[config.mk]
export PLATFORM = ihp-sg13g2
export DESIGN_NAME = button_event_arbiter
export DESIGN_NICKNAME = d
export VERILOG_FILES = /design/src/rtl/button_event_arbiter.sv
export SDC_FILE = /design/constraint.sdc
export NUM_CORES = 1
export LEC_CHECK = 0
export ABC_AREA = 1
export BUFFER_PORTS_ARGS = -buffer_cell sg13g2_buf_4
export CAP_MARGIN = 20
export CORE_UTILIZATION = 30
export DETAILED_ROUTE_END_ITERATION = 8
export MAX_ROUTING_LAYER = Metal4
export PLACE_DENSITY = 0.5
export REMOVE_ABC_BUFFERS = 1
export SYNTH_ARGS = -nofsm -noshare
export SYNTH_HDL_FRONTEND = slang
export SYNTH_SLANG_ARGS = --single-unit
[constraint.sdc]
create_clock -name clock -period 1.84 [get_ports clock]
set_clock_uncertainty 0.15 [all_clocks]
set_input_delay 0.276 -clock clock [delete_from_list [all_inputs] [get_ports clock]]
set_output_delay 0.276 -clock clock [all_outputs]
set_load 0.02 [all_outputs]
[src/rtl/button_event_arbiter.sv]
// Turns debounced button levels into press / release / long-press events and
// serialises them onto one valid/ready port, sharing channels round-robin.
module button_event_arbiter #(
  parameter int NUM_BUTTONS = 4,
  parameter int CH_WIDTH    = 2,
  parameter int HOLD_CYCLES = 50_000_000,
  parameter int CNT_WIDTH   = 26
) (
  input  logic                   clock,
  input  logic                   resetN,
  input  logic [NUM_BUTTONS-1:0] buttonsIn,
  output logic                   eventValid,
  input  logic                   eventReady,
  output logic [CH_WIDTH-1:0]    eventChannel,
  output logic [1:0]             eventType,
  output logic [NUM_BUTTONS-1:0] pendingMask,
  output logic                   overflow
);

  localparam logic [1:0]           EV_PRESS   = 2'b00;
  localparam logic [1:0]           EV_RELEASE = 2'b01;
  localparam logic [1:0]           EV_LONG    = 2'b10;
  localparam logic [CNT_WIDTH-1:0] HOLD_MAX   = CNT_WIDTH'(HOLD_CYCLES);
  localparam logic [CNT_WIDTH-1:0] LONG_PRE   = CNT_WIDTH'(HOLD_CYCLES - 2);
  localparam logic [CH_WIDTH-1:0]  LAST_CH    = CH_WIDTH'(NUM_BUTTONS - 1);

  typedef enum logic {S_IDLE, S_OFFER} state_t;

  function automatic logic [CNT_WIDTH-1:0] sat_inc(input logic [CNT_WIDTH-1:0] v);
    return (v >= HOLD_MAX) ? HOLD_MAX : v + 1'b1;
  endfunction

  state_t                 r_state;
  logic [NUM_BUTTONS-1:0] r_prev;
  logic [NUM_BUTTONS-1:0] r_pend_press;
  logic [NUM_BUTTONS-1:0] r_pend_long;
  logic [NUM_BUTTONS-1:0] r_pend_rel;
  logic [NUM_BUTTONS-1:0] r_mask;
  logic [CH_WIDTH-1:0]    r_rr;
  logic [CH_WIDTH-1:0]    r_ch;
  logic [1:0]             r_type;
  logic                   r_valid;
  logic                   r_ovf;

  logic [NUM_BUTTONS-1:0] w_rise;
  logic [NUM_BUTTONS-1:0] w_fall;
  logic [NUM_BUTTONS-1:0] w_long;
  logic [NUM_BUTTONS-1:0] w_pend_any;
  logic [NUM_BUTTONS-1:0] w_pick_oh;
  logic [NUM_BUTTONS-1:0] w_clr_press;
  logic [NUM_BUTTONS-1:0] w_clr_long;
  logic [NUM_BUTTONS-1:0] w_clr_rel;
  logic [NUM_BUTTONS-1:0] w_press_nxt;
  logic [NUM_BUTTONS-1:0] w_long_nxt;
  logic [NUM_BUTTONS-1:0] w_rel_nxt;
  logic                   w_found;
  logic                   w_take;
  logic                   w_drop;
  logic [CH_WIDTH-1:0]    w_pick;
  logic [1:0]             w_type;

  assign w_rise     = buttonsIn & ~r_prev;
  assign w_fall     = ~buttonsIn & r_prev;
  assign w_pend_any = r_pend_press | r_pend_long | r_pend_rel;

  // Hold counter is one short of HOLD_CYCLES-1 here, so the long-press lands on the same edge.
  for (genvar g = 0; g < NUM_BUTTONS; g++) begin : g_hold
    logic [CNT_WIDTH-1:0] r_cnt;

    assign w_long[g] = buttonsIn[g] & ~w_rise[g] & (r_cnt == LONG_PRE);

    always_ff @(posedge clock or negedge resetN) begin
      if (!resetN) begin
        r_cnt <= '0;
      end else if (!buttonsIn[g] || w_rise[g]) begin
        r_cnt <= '0;
      end else begin
        r_cnt <= sat_inc(r_cnt);
      end
    end
  end

  always_comb begin
    w_found = 1'b0;
    w_pick  = '0;
    for (int k = 0; k < NUM_BUTTONS; k++) begin
      int idx;
      idx = int'(r_rr) + k;
      if (idx >= NUM_BUTTONS) idx = idx - NUM_BUTTONS;
      if (!w_found && ((w_pend_any >> idx) & NUM_BUTTONS'(1)) != '0) begin
        w_found = 1'b1;
        w_pick  = CH_WIDTH'(idx);
      end
    end
  end

  assign w_pick_oh = NUM_BUTTONS'(1) << w_pick;

  always_comb begin
    if ((r_pend_press & w_pick_oh) != '0) begin
      w_type = EV_PRESS;
    end else if ((r_pend_long & w_pick_oh) != '0) begin
      w_type = EV_LONG;
    end else begin
      w_type = EV_RELEASE;
    end
  end

  assign w_take      = (r_state == S_IDLE) && w_found;
  assign w_clr_press = (w_take && w_type == EV_PRESS)   ? w_pick_oh : '0;
  assign w_clr_long  = (w_take && w_type == EV_LONG)    ? w_pick_oh : '0;
  assign w_clr_rel   = (w_take && w_type == EV_RELEASE) ? w_pick_oh : '0;

  // New events are ORed in after the clear, so a same-cycle set survives the grant.
  assign w_press_nxt = (r_pend_press & ~w_clr_press) | w_rise;
  assign w_long_nxt  = (r_pend_long  & ~w_clr_long)  | w_long;
  assign w_rel_nxt   = (r_pend_rel   & ~w_clr_rel)   | w_fall;

  assign w_drop = |((r_pend_press & ~w_clr_press & w_rise) |
                    (r_pend_long  & ~w_clr_long  & w_long) |
                    (r_pend_rel   & ~w_clr_rel   & w_fall));

  always_ff @(posedge clock or negedge resetN) begin
    if (!resetN) begin
      r_prev       <= '0;
      r_pend_press <= '0;
      r_pend_long  <= '0;
      r_pend_rel   <= '0;
      r_mask       <= '0;
      r_ovf        <= 1'b0;
    end else begin
      r_prev       <= buttonsIn;
      r_pend_press <= w_press_nxt;
      r_pend_long  <= w_long_nxt;
      r_pend_rel   <= w_rel_nxt;
      r_mask       <= w_press_nxt | w_long_nxt | w_rel_nxt;
      r_ovf        <= r_ovf | w_drop;
    end
  end

  always_ff @(posedge clock or negedge resetN) begin
    if (!resetN) begin
      r_state <= S_IDLE;
      r_rr    <= '0;
      r_ch    <= '0;
      r_type  <= EV_PRESS;
      r_valid <= 1'b0;
    end else begin
      case (r_state)
        S_IDLE: begin
          if (w_found) begin
            r_ch    <= w_pick;
            r_type  <= w_type;
            r_valid <= 1'b1;
            r_state <= S_OFFER;
          end
        end
        S_OFFER: begin
          if (eventReady) begin
            r_valid <= 1'b0;
            r_rr    <= (r_ch == LAST_CH) ? '0 : r_ch + 1'b1;
            r_state <= S_IDLE;
          end
        end
        default: r_state <= S_IDLE;
      endcase
    end
  end

  assign eventValid   = r_valid;
  assign eventChannel = r_ch;
  assign eventType    = r_type;
  assign pendingMask  = r_mask;
  assign overflow     = r_ovf;

endmodule
# ---- Word-level counts from Yosys, hierarchy flattened
# Index checks and enable logic that the tools add are counted.
dict set report totals {
  in_bits 7
  ff_bits 133
  elab_cells 144
  out_inout_bits 10
}
dict set report op_classes {
  bitwise_logic 38
  n_mux 32
  order_cmp 8
  shift 5
  eq_ne 9
  reduce_logical 25
  addsub 12
}
# operator count
set op_table {}
lappend op_table {{two-way mux 26 bit} 8}
lappend op_table {{two-way mux 32 bit} 4}
lappend op_table {{right shift 4 x 32 -> 1 bit} 4}
lappend op_table {{adder 26 x 1 -> 26 bit, second input constant} 4}
lappend op_table {{== test 26 bit, second input constant} 4}
lappend op_table {{>= comparator 26 bit, second input constant} 4}
lappend op_table {{bitwise AND 4 bit} 10}
lappend op_table {{bitwise OR 4 bit} 9}
lappend op_table {{inverter 4 bit} 5}
lappend op_table {{two-way mux 2 bit} 7}
lappend op_table {{two-way mux 4 bit} 3}
lappend op_table {{subtractor 3 x 3 -> 4 bit, second input constant} 3}
lappend op_table {{>= comparator 3 bit, second input constant} 3}
lappend op_table {{bitwise AND 1 bit} 8}
lappend op_table {{two-way mux 1 bit} 8}
lappend op_table {{nonzero test 4 bit} 2}
lappend op_table {{logical AND 1 bit} 7}
lappend op_table {{logical NOT 1 bit} 7}
lappend op_table {{adder 2 x 2 -> 3 bit, second input constant} 2}
lappend op_table {{AND reduction 2 bit} 3}
lappend op_table {{inverter 1 bit} 5}
lappend op_table {{== test 2 bit, second input constant} 2}
lappend op_table {{logical OR 1 bit} 4}
lappend op_table {{inequality test 2 bit, second input constant} 2}
lappend op_table {{10 further kinds} 11}

# ---- Longest topological paths before layout
# Gate-level depths: netlist of the first run.
dict set report depth {
  word_depth 28
  mapped_depth 21
  ltp_nobuf 21
}

# ---- Worst setup path before layout of the first run
# OpenSTA, ideal clock, no wires.
dict set report synth_timing {
  path_kind {register to register}
  startpoint {register g_hold[2].r_cnt[0]}
  endpoint {register g_hold[2].r_cnt[23]}
  period_less_slack_ps 2041
  path_stages_with_launch 21
  arrival_ps 1767
  n_path_buf 0
  required_time_ps 1567
  path_slack_ps -201
  setup_time_ps 123
  path_cell_list {dfrbpq_1 nand2_2 inv_4 nand2_2 nor2b_2 nor2b_2 nand3_1 nor2b_2 nand2_2 nor2_2 nand2_2 nor2b_2 nand2_2 nor2_2 nand3_1 nor3_2 nand2_2 nand2_2 nand2_2 nor2_2 nor2_2}
}
dict set report synth_via {
  elab_chain_cells 3
  word_cells_on_any_way 4
  cone_classes {add/sub (1); order compare (1); mux (2)}
}
# item line_no
set synth_lines {}
lappend synth_lines {{from (decl)} 68} ;# logic [CNT_WIDTH-1:0] r_cnt;
lappend synth_lines {{from (signal assigned)} 78} ;# r_cnt <= sat_inc(r_cnt);
lappend synth_lines {{adder 26 x 1 -> 26 bit / >= comparator 26 bit (equally long branches)} 30} ;# return (v >= HOLD_MAX) ? HOLD_MAX : v + 1'b1;
lappend synth_lines {{two-way mux 26 bit *} 30}
lappend synth_lines {{two-way mux 26 bit *} 75} ;# end else if (!buttonsIn[g] || w_rise[g]) begin
# Every way passes the cells marked *; elsewhere a longest branch is shown, timed or not.
# A chain may end at the register's enable or synchronous reset.

# ---- Final worst setup path of the first run
dict set report layout_timing {
  startpoint {register r_pend_rel[3]}
  endpoint {register r_mask[3] (netlist: pendingMask[3])}
}
dict set report layout_via {
  elab_chain_cells 25
  word_cells_on_any_way 47
  cone_classes {eq/ne (2); shift (5); mux (13); bitwise (14); reduce/logical (13)}
}
# item line_no
set layout_lines {}
lappend layout_lines {{from (decl)} 37} ;# logic [NUM_BUTTONS-1:0] r_pend_rel;
lappend layout_lines {{from (signal assigned)} 135} ;# r_pend_rel <= w_rel_nxt;
lappend layout_lines {{bitwise OR 4 bit *} 64} ;# assign w_pend_any = r_pend_press | r_pend_long | r_pend_rel;
lappend layout_lines {{right shift 4 x 32 -> 1 bit} 90} ;# if (!w_found && ((w_pend_any >> idx) & NUM_BUTTONS'(1)) != '0) begin
lappend layout_lines {{two-way mux 1 bit} 90}
lappend layout_lines {{logical NOT 1 bit} 90}
lappend layout_lines {{logical AND 1 bit} 90}
lappend layout_lines {{two-way mux 1 bit} 90}
lappend layout_lines {{logical NOT 1 bit} 90}
lappend layout_lines {{logical AND 1 bit} 90}
lappend layout_lines {{(+9 left out)} --}
lappend layout_lines {{== test 2 bit} 111} ;# assign w_clr_long = (w_take && w_type == EV_LONG) ? w_pick_oh : '0;
lappend layout_lines {{logical AND 1 bit} 111}
lappend layout_lines {{two-way mux 4 bit *} 111}
lappend layout_lines {{inverter 4 bit *} 116} ;# assign w_long_nxt = (r_pend_long & ~w_clr_long) | w_long;
lappend layout_lines {{bitwise AND 4 bit *} 116}
lappend layout_lines {{bitwise OR 4 bit *} 116}
lappend layout_lines {{via w_long_nxt[3]} 54} ;# logic [NUM_BUTTONS-1:0] w_long_nxt;
lappend layout_lines {{bitwise OR 4 bit * (2 in series)} 136} ;# r_mask <= w_press_nxt | w_long_nxt | w_rel_nxt;
lappend layout_lines {{to (signal assigned)} 136}
lappend layout_lines {{to (decl)} 38} ;# logic [NUM_BUTTONS-1:0] r_mask;
# Mark *: on every way through the listed nets, which the timed path passes. The rest lies on a longest branch.

==> run metrics, run 1 <==
Critical Path AT=2.15 ns; leakage power total=1570 nW; relative area change from synthesis to final layout=35.8%; latest clock arrival within the worst-skew pair=0.37 ns; die boundary width=238 µm; Tcrit/Tclk final=112%; Final Net Count=1181; number of cells produced by synthesis=832; setup repair after global routing missed its margin=true; minimum period implied by the final worst setup slack=2.05 ns; Metal2 routed wirelength after detailed routing=12.7 mm; register bit total from synthesis=133; share of post-route cells with drive strength above 1=22.0%; commonest register cell after synthesis=sg13g2_dfrbpq_1; global-route congestion overflow total=0; max-fanout violation count=1; required time reported for the critical path endpoint=1.94 ns; outcome=finished, violations left; P_int=0.00739 W; largest stage delay on the critical path=0.19 ns; count of buffers inserted at the top-level ports=16; Antenna Diode Count=0; CTS tree=built; ANT nets after route=0; most common cell after layout, fill and taps aside=sg13g2_buf_1; endpoint kind of the worst setup timing path=register; top-level port count=17; area of the mapped netlist=12400 µm²; Worst Setup Slack post-DPL=-0.288 ns; height of the chip=238 µm; fmax=0.487 GHz; Remaining DRCs=0; uppermost routed layer=Metal4; Worst Setup Slack, final=-0.213 ns; fraction of power consumed by combinational cells=16.0%; commonest non-fill, non-tap cells in the layout=252 x sg13g2_buf_1, 122 x sg13g2_dfrbpq_1, 121 x sg13g2_inv_1, 69 x sg13g2_nor2_1, 69 x sg13g2_nand2_1; number of global-route vias before repair=6497; gpl congestion=0.543; number of instances in the placed design=1017; pin count of the biggest net entering global routing=17; sum of negative setup slack=-2.25 ns; IR Drop Worst-Case VDD=0.0134 V; CP Class=register to register; Metal3 wirelength from detailed routing=9.63 mm; average detailed-routed wire length per instance=19.4 µm; CP Launch Type=register; switching power=0.00192 W; Via Count=6228; fill cell total of the finished layout=2558; count of unique library cells instantiated by Yosys=29; worst hold margin=0.138 ns; maximum root-to-sink buffer count=3; first drt pass iteration count=4; initial antenna violation count=0; core region area=40600 µm²; violated checks=fanout limit, setup timing; Clock transition at path regs=0.03 ns; count of yosys warnings during synthesis=1; dominant delay contributor by cell family on the critical path=simple AND/OR/NAND/NOR gates; initial DRC count=217; Placement Rows=53; Finished Layout Cells=1177; buffers and inverters on the worst path=4; net switching share of the total power=20.6%; ordered cell list for the critical path=nor2_2, buf_1, nand3_1, nand2_2, nand2_2, nor2_2, nand2_2, nand3_1, nand2_2, nand3_1, nand2_1, nor3_2, buf_2, buf_8, nand3_1, buf_1, a21o_1, nor2_2, nand2_1; number of H-tree levels=5; area enclosed by the die boundary=56800 µm²; total detailed-routing wirelength=22.9 mm; reported max-cap violation count=0; WL Metal4=541 µm; part of the Yosys area used for sequential elements=52.6%; largest fanout on the critical path=6; worst slew pin tran=0.310 ns; max_slew headroom=87.7%; total chip power=0.00931 W; sequential group share of total power=45.0%; initial standard-cell utilization of the core=30.5%; Avg Cell Area, Syn=14.9 µm²; number of buffers added by the clock tree synthesis step=49; aggregate global-route resource usage=7.52%; Slowest cell on crit path=sg13g2_dfrbpq_2; CTS Root Buffer Type=sg13g2_buf_8; Power Density=553 nW/µm²; clock network fraction of total power=39.0%; Slew Viols, Final=0; global-route wire length before repair=37.7 mm; Well-Tap Cells=0; final setup vio count=29; class of the tightest hold or removal check=input port to asynchronous set/reset pin; clk sinks=133; average via count per standard cell=5.29; hold violation count in the final report=0; hpwl dp=15.7 mm
## path summary, 6_finish.rpt
| kind | startpoint | end | slack (ns) | depth (start not counted) |
|---|---|---|---|---|
| worst min register to register | g_hold[1].r_cnt[8] | g_hold[1].r_cnt[8] | 0.14 | 2 |
| worst max register to register | r_pend_rel[3] | pendingMask[3] | -0.21 | 19 |
| min in group clock | g_hold[1].r_cnt[8] | g_hold[1].r_cnt[8] | 0.14 | 2 |
| worst max-delay path | r_pend_rel[3] | pendingMask[3] | -0.21 | 19 |
| max in group asynchronous | resetN | eventType[0] | 1.03 | 3 |
| worst min-delay path | resetN | g_hold[1].r_cnt[3] | 0.14 | 2 |
## through the flow
stage	utilization (%)	instance area, µm²
global placement	34.2	13900
CTS	40.7	16500
global route	41.5	16800
detailed placement	34.2	13900
floorplan	-	12300
finish	41.5	16800
## registers in the layout, summed over array words and instances, names as in the netlist
register	count
g_hold.r_cnt	104
pendingMask	4
r_pend_long	4
r_pend_press	4
r_pend_rel	4
r_prev	4
eventChannel	2
eventType	2
r_rr	2
eventValid	1
overflow	1
r_state	1
## kinds of logic (layout without fill, tap and decap cells)
logic type / count (synthesis) / in the layout / synth area share (%)
xor gates and xnor gates: 34 / 34 / 3.98
and+or+nand+nor: 425 / 425 / 29.6
AOI/OAI and AO/OA: 99 / 99 / 7.36
buffers and inverters: 141 / 486 / 6.51
DFF: 133 / 133 / 52.6
## repair_timing
| item | 4_1_cts | 5_1_grt |
|---|---|---|
| setup endpoints to repair | 34 | 56 |
| endpoints found under the hold margin | 10 | 0 |
| hold buffers | 5 | 0 |
| gates resized for setup | 80 | 71 |
| setup buffers | 96 | 48 |
| pin swaps | 45 | 47 |
## layer usage
metal | vias up | global-route usage [%]
Metal5 | - | -
Metal4 | 0 | 0.0380
Metal3 | 84 | 8.44
Metal2 | 2659 | 13.8
Metal1 | 3485 | -
## power by group through the flow
stage / clock (W) / sequential [W] / combinational, W
finish: 0.00364 / 0.00419 / 0.00149
global route: 0.00384 / 0.00420 / 0.00164
CTS: 0.00370 / 0.00419 / 0.00130
detailed placement: 0 / 0.00420 / 0.00107
global placement: 0 / 0.00420 / 0.00109
floorplan: 0 / 0.00424 / 0.000514
## layout make-up
cell class	count	area, µm²	share of cell area, %
Timing Repair Buffer	307	2580	15.3
Sequential cell	133	6540	38.8
Clock buffer	49	1500	8.94
Clock inverter	5	27.2	0.162
Multi-Input combinational cell	558	5480	32.6
Inverter	125	704	4.18
## synth_stat cells, types with 3 or more instances
library cell	number	area, µm²
sg13g2_a21o_1	3	38.1
sg13g2_a21oi_1	77	699
sg13g2_and2_1	7	63.5
sg13g2_buf_1	14	102
sg13g2_dfrbpq_1	133	6520
sg13g2_inv_1	123	670
sg13g2_nand2_1	118	856
sg13g2_nand2_2	11	120
sg13g2_nand2b_1	7	63.5
sg13g2_nand3_1	53	481
sg13g2_nand3b_1	4	50.8
sg13g2_nand4_1	13	142
sg13g2_nor2_1	95	689
sg13g2_nor2_2	13	142
sg13g2_nor2b_1	13	118
sg13g2_nor2b_2	10	127
sg13g2_nor3_1	60	544
sg13g2_nor3_2	7	114
sg13g2_nor4_1	9	98.0
sg13g2_o21ai_1	17	154
sg13g2_xnor2_1	31	450
sg13g2_xor2_1	3	43.5
(Power assumes the default switching activity.)
==> run 2: changes to the inputs <==
Settings changed: CORE_ASPECT_RATIO from default to 1.75.
==> run metrics, run 2 (synthesized netlist as in run 1, its figures left out) <==
flip-flop count of the largest register, all copies and words added=104; setup repair after global routing missed its margin=true; multi-input logic area=5460 µm²; die boundary width=189 µm; Metal2 routed wirelength after detailed routing=14.7 mm; Power Density=547 nW/µm²; max_slew headroom=86.0%; Worst Setup Slack, final=-0.103 ns; Well-Tap Cells=0; hpwl dp=16.8 mm; latest clock arrival within the worst-skew pair=0.37 ns; final setup vio count=30; commonest non-fill, non-tap cells in the layout=246 x sg13g2_buf_1, 127 x sg13g2_dfrbpq_1, 116 x sg13g2_inv_1, 74 x sg13g2_nor2_1, 73 x sg13g2_nand2_1; outcome=finished, violations left; reported max-cap violation count=0; aggregate global-route resource usage=7.94%; global-route wire length before repair=39.1 mm; average detailed-routed wire length per instance=20.1 µm; area of all sequential standard cells=6530 µm²; Tcrit/Tclk final=106%; relative area change from synthesis to final layout=34.5%; largest stage delay on the critical path=0.24 ns; Slowest cell on crit path=sg13g2_dfrbpq_2; worst hold margin=0.141 ns; number of global-route vias before repair=6447; initial standard-cell utilization of the core=30.6%; fill cell total of the finished layout=2607; pin count of the biggest net entering global routing=17; ordered cell list for the critical path=buf_8, nand3_1, nand2_2, nand2_2, buf_1, nand3_1, nand3_1, buf_4, nand3_1, nand2_1, nor3_2, buf_2, nand3_1, nand3_1, nand2_1, nor2_1, nand3_1; buffers and inverters on the worst path=4; total chip power=0.00912 W; endpoint kind of the worst setup timing path=register; max-fanout violation count=1; maximum root-to-sink buffer count=3; required time reported for the critical path endpoint=1.92 ns; clk sinks=133; CP Launch Type=register; first drt pass iteration count=4; CTS tree=built; Clock transition at path regs=0.02 ns; global-route congestion overflow total=0; Remaining DRCs=0; Antenna Diode Count=0; ANT nets after route=0; violated checks=fanout limit, setup timing; initial antenna violation count=0; hold violation count in the final report=0; largest fanout on the critical path=5; gpl congestion=0.551; class of the tightest hold or removal check=register to register; register with the highest flop count=g_hold.r_cnt; leakage power total=1570 nW; CTS Root Buffer Type=sg13g2_buf_8; Critical Path AT=2.03 ns; number of buffers added by the clock tree synthesis step=49; area enclosed by the die boundary=57300 µm²; WL Metal4=593 µm; initial DRC count=262; Final Net Count=1171; IR Drop Worst-Case VDD=0.00987 V; number of H-tree levels=5; most common cell after layout, fill and taps aside=sg13g2_buf_1; Via Count=6200; share of post-route cells with drive strength above 1=21.1%; top-level port count=17; dominant delay contributor by cell family on the critical path=simple AND/OR/NAND/NOR gates; total detailed-routing wirelength=23.4 mm; count of buffers inserted at the top-level ports=16; crit-path most repeated cell=sg13g2_nand3_1; Placement Rows=70; fmax=0.515 GHz; minimum period implied by the final worst setup slack=1.94 ns; average via count per standard cell=5.31; CP Class=register to register; Slew Viols, Final=0; Metal3 wirelength from detailed routing=8.13 mm; height of the chip=304 µm; core region area=40500 µm²; worst slew pin tran=0.351 ns
-- run 2: changes by cell type in the layout (fill, tap and decap cells not counted), moves of 3 or more --
cell             delta
sg13g2_buf_1        -6
sg13g2_buf_4        +3
sg13g2_buf_8        -6
sg13g2_dfrbpq_1     +5
sg13g2_dfrbpq_2     -5
sg13g2_inv_1        -5
sg13g2_inv_2        +5
sg13g2_nand2_1      +4
sg13g2_nand2_2      -4
sg13g2_nor2_1       +5
sg13g2_nor2_2       -5
-- run 2: routing by layer --
metal | vias to the layer above | track usage [%] | part of all wire [%]
Metal5 | - | - | 0
Metal4 | 0 | 0.332 | 2.5
Metal3 | 66 | 7.18 | 35
Metal2 | 2653 | 16.5 | 63
Metal1 | 3481 | - | -
-- run 2: power breakdown --
| part | total (W) | switching, W | internal (W) |
|---|---|---|---|
| clock network | 0.00366 | 0.00107 | 0.00258 |
| registers | 0.00419 | 0.0000767 | 0.00411 |
| logic | 0.00128 | 0.000724 | 0.000554 |
-- run 2: stage by stage --
stage | instance area (µm²) | TNS, ns | utilization [%] | std cells | setup slack [ns]
after floorplan | 12300 | -1.94 | - | 816 | -0.212
after global placement | 13900 | -4.25 | 34.3 | 1019 | -0.252
after detailed placement | 13900 | -4.69 | 34.3 | 1019 | -0.251
after CTS | 16500 | -1.48 | 40.8 | 1175 | -0.135
after global routing | 16700 | -8.61 | 41.1 | 1167 | -0.333
final | 16700 | -1.39 | 41.1 | 1167 | -0.103
-- run 2: path summary, 6_finish.rpt --
kind / from / end / slack, ns / depth (start not counted)
max: r_rr[0] / overflow / -0.10 / 17
min: g_hold[1].r_cnt[8] / g_hold[1].r_cnt[8] / 0.14 / 2
max reg2reg: r_rr[0] / overflow / -0.10 / 17
min reg2reg: g_hold[1].r_cnt[8] / g_hold[1].r_cnt[8] / 0.14 / 2
max in group asynchronous: resetN / g_hold[3].r_cnt[20] / 0.70 / 4
min in group asynchronous: resetN / g_hold[0].r_cnt[14] / 0.36 / 2
-- run 2: cell type report --
| cell class | count | share of cell area, % |
|---|---|---|
| Clock buffer | 49 | 9.02 |
| Sequential cell | 133 | 39.1 |
| Multi-Input combinational cell | 558 | 32.8 |
| Timing Repair Buffer | 297 | 14.6 |
| Inverter | 125 | 4.28 |
| Clock inverter | 5 | 0.163 |
-- run 2: repair_timing --
| item | in CTS | in global routing |
|---|---|---|
| endpoints found under the hold margin | 12 | 0 |
| gates resized for setup | 73 | 57 |
| hold buffers | 6 | 0 |
| endpoints found under the setup margin | 39 | 58 |
| setup buffers | 114 | 25 |
| pin swaps | 35 | 45 |
-- run 2: worst min-delay path, delay by kind of cell, from the launching register on --
family          cells  cell delay, ns
flops               1            0.17
compound gates      1            0.05
simple gates        1            0.04
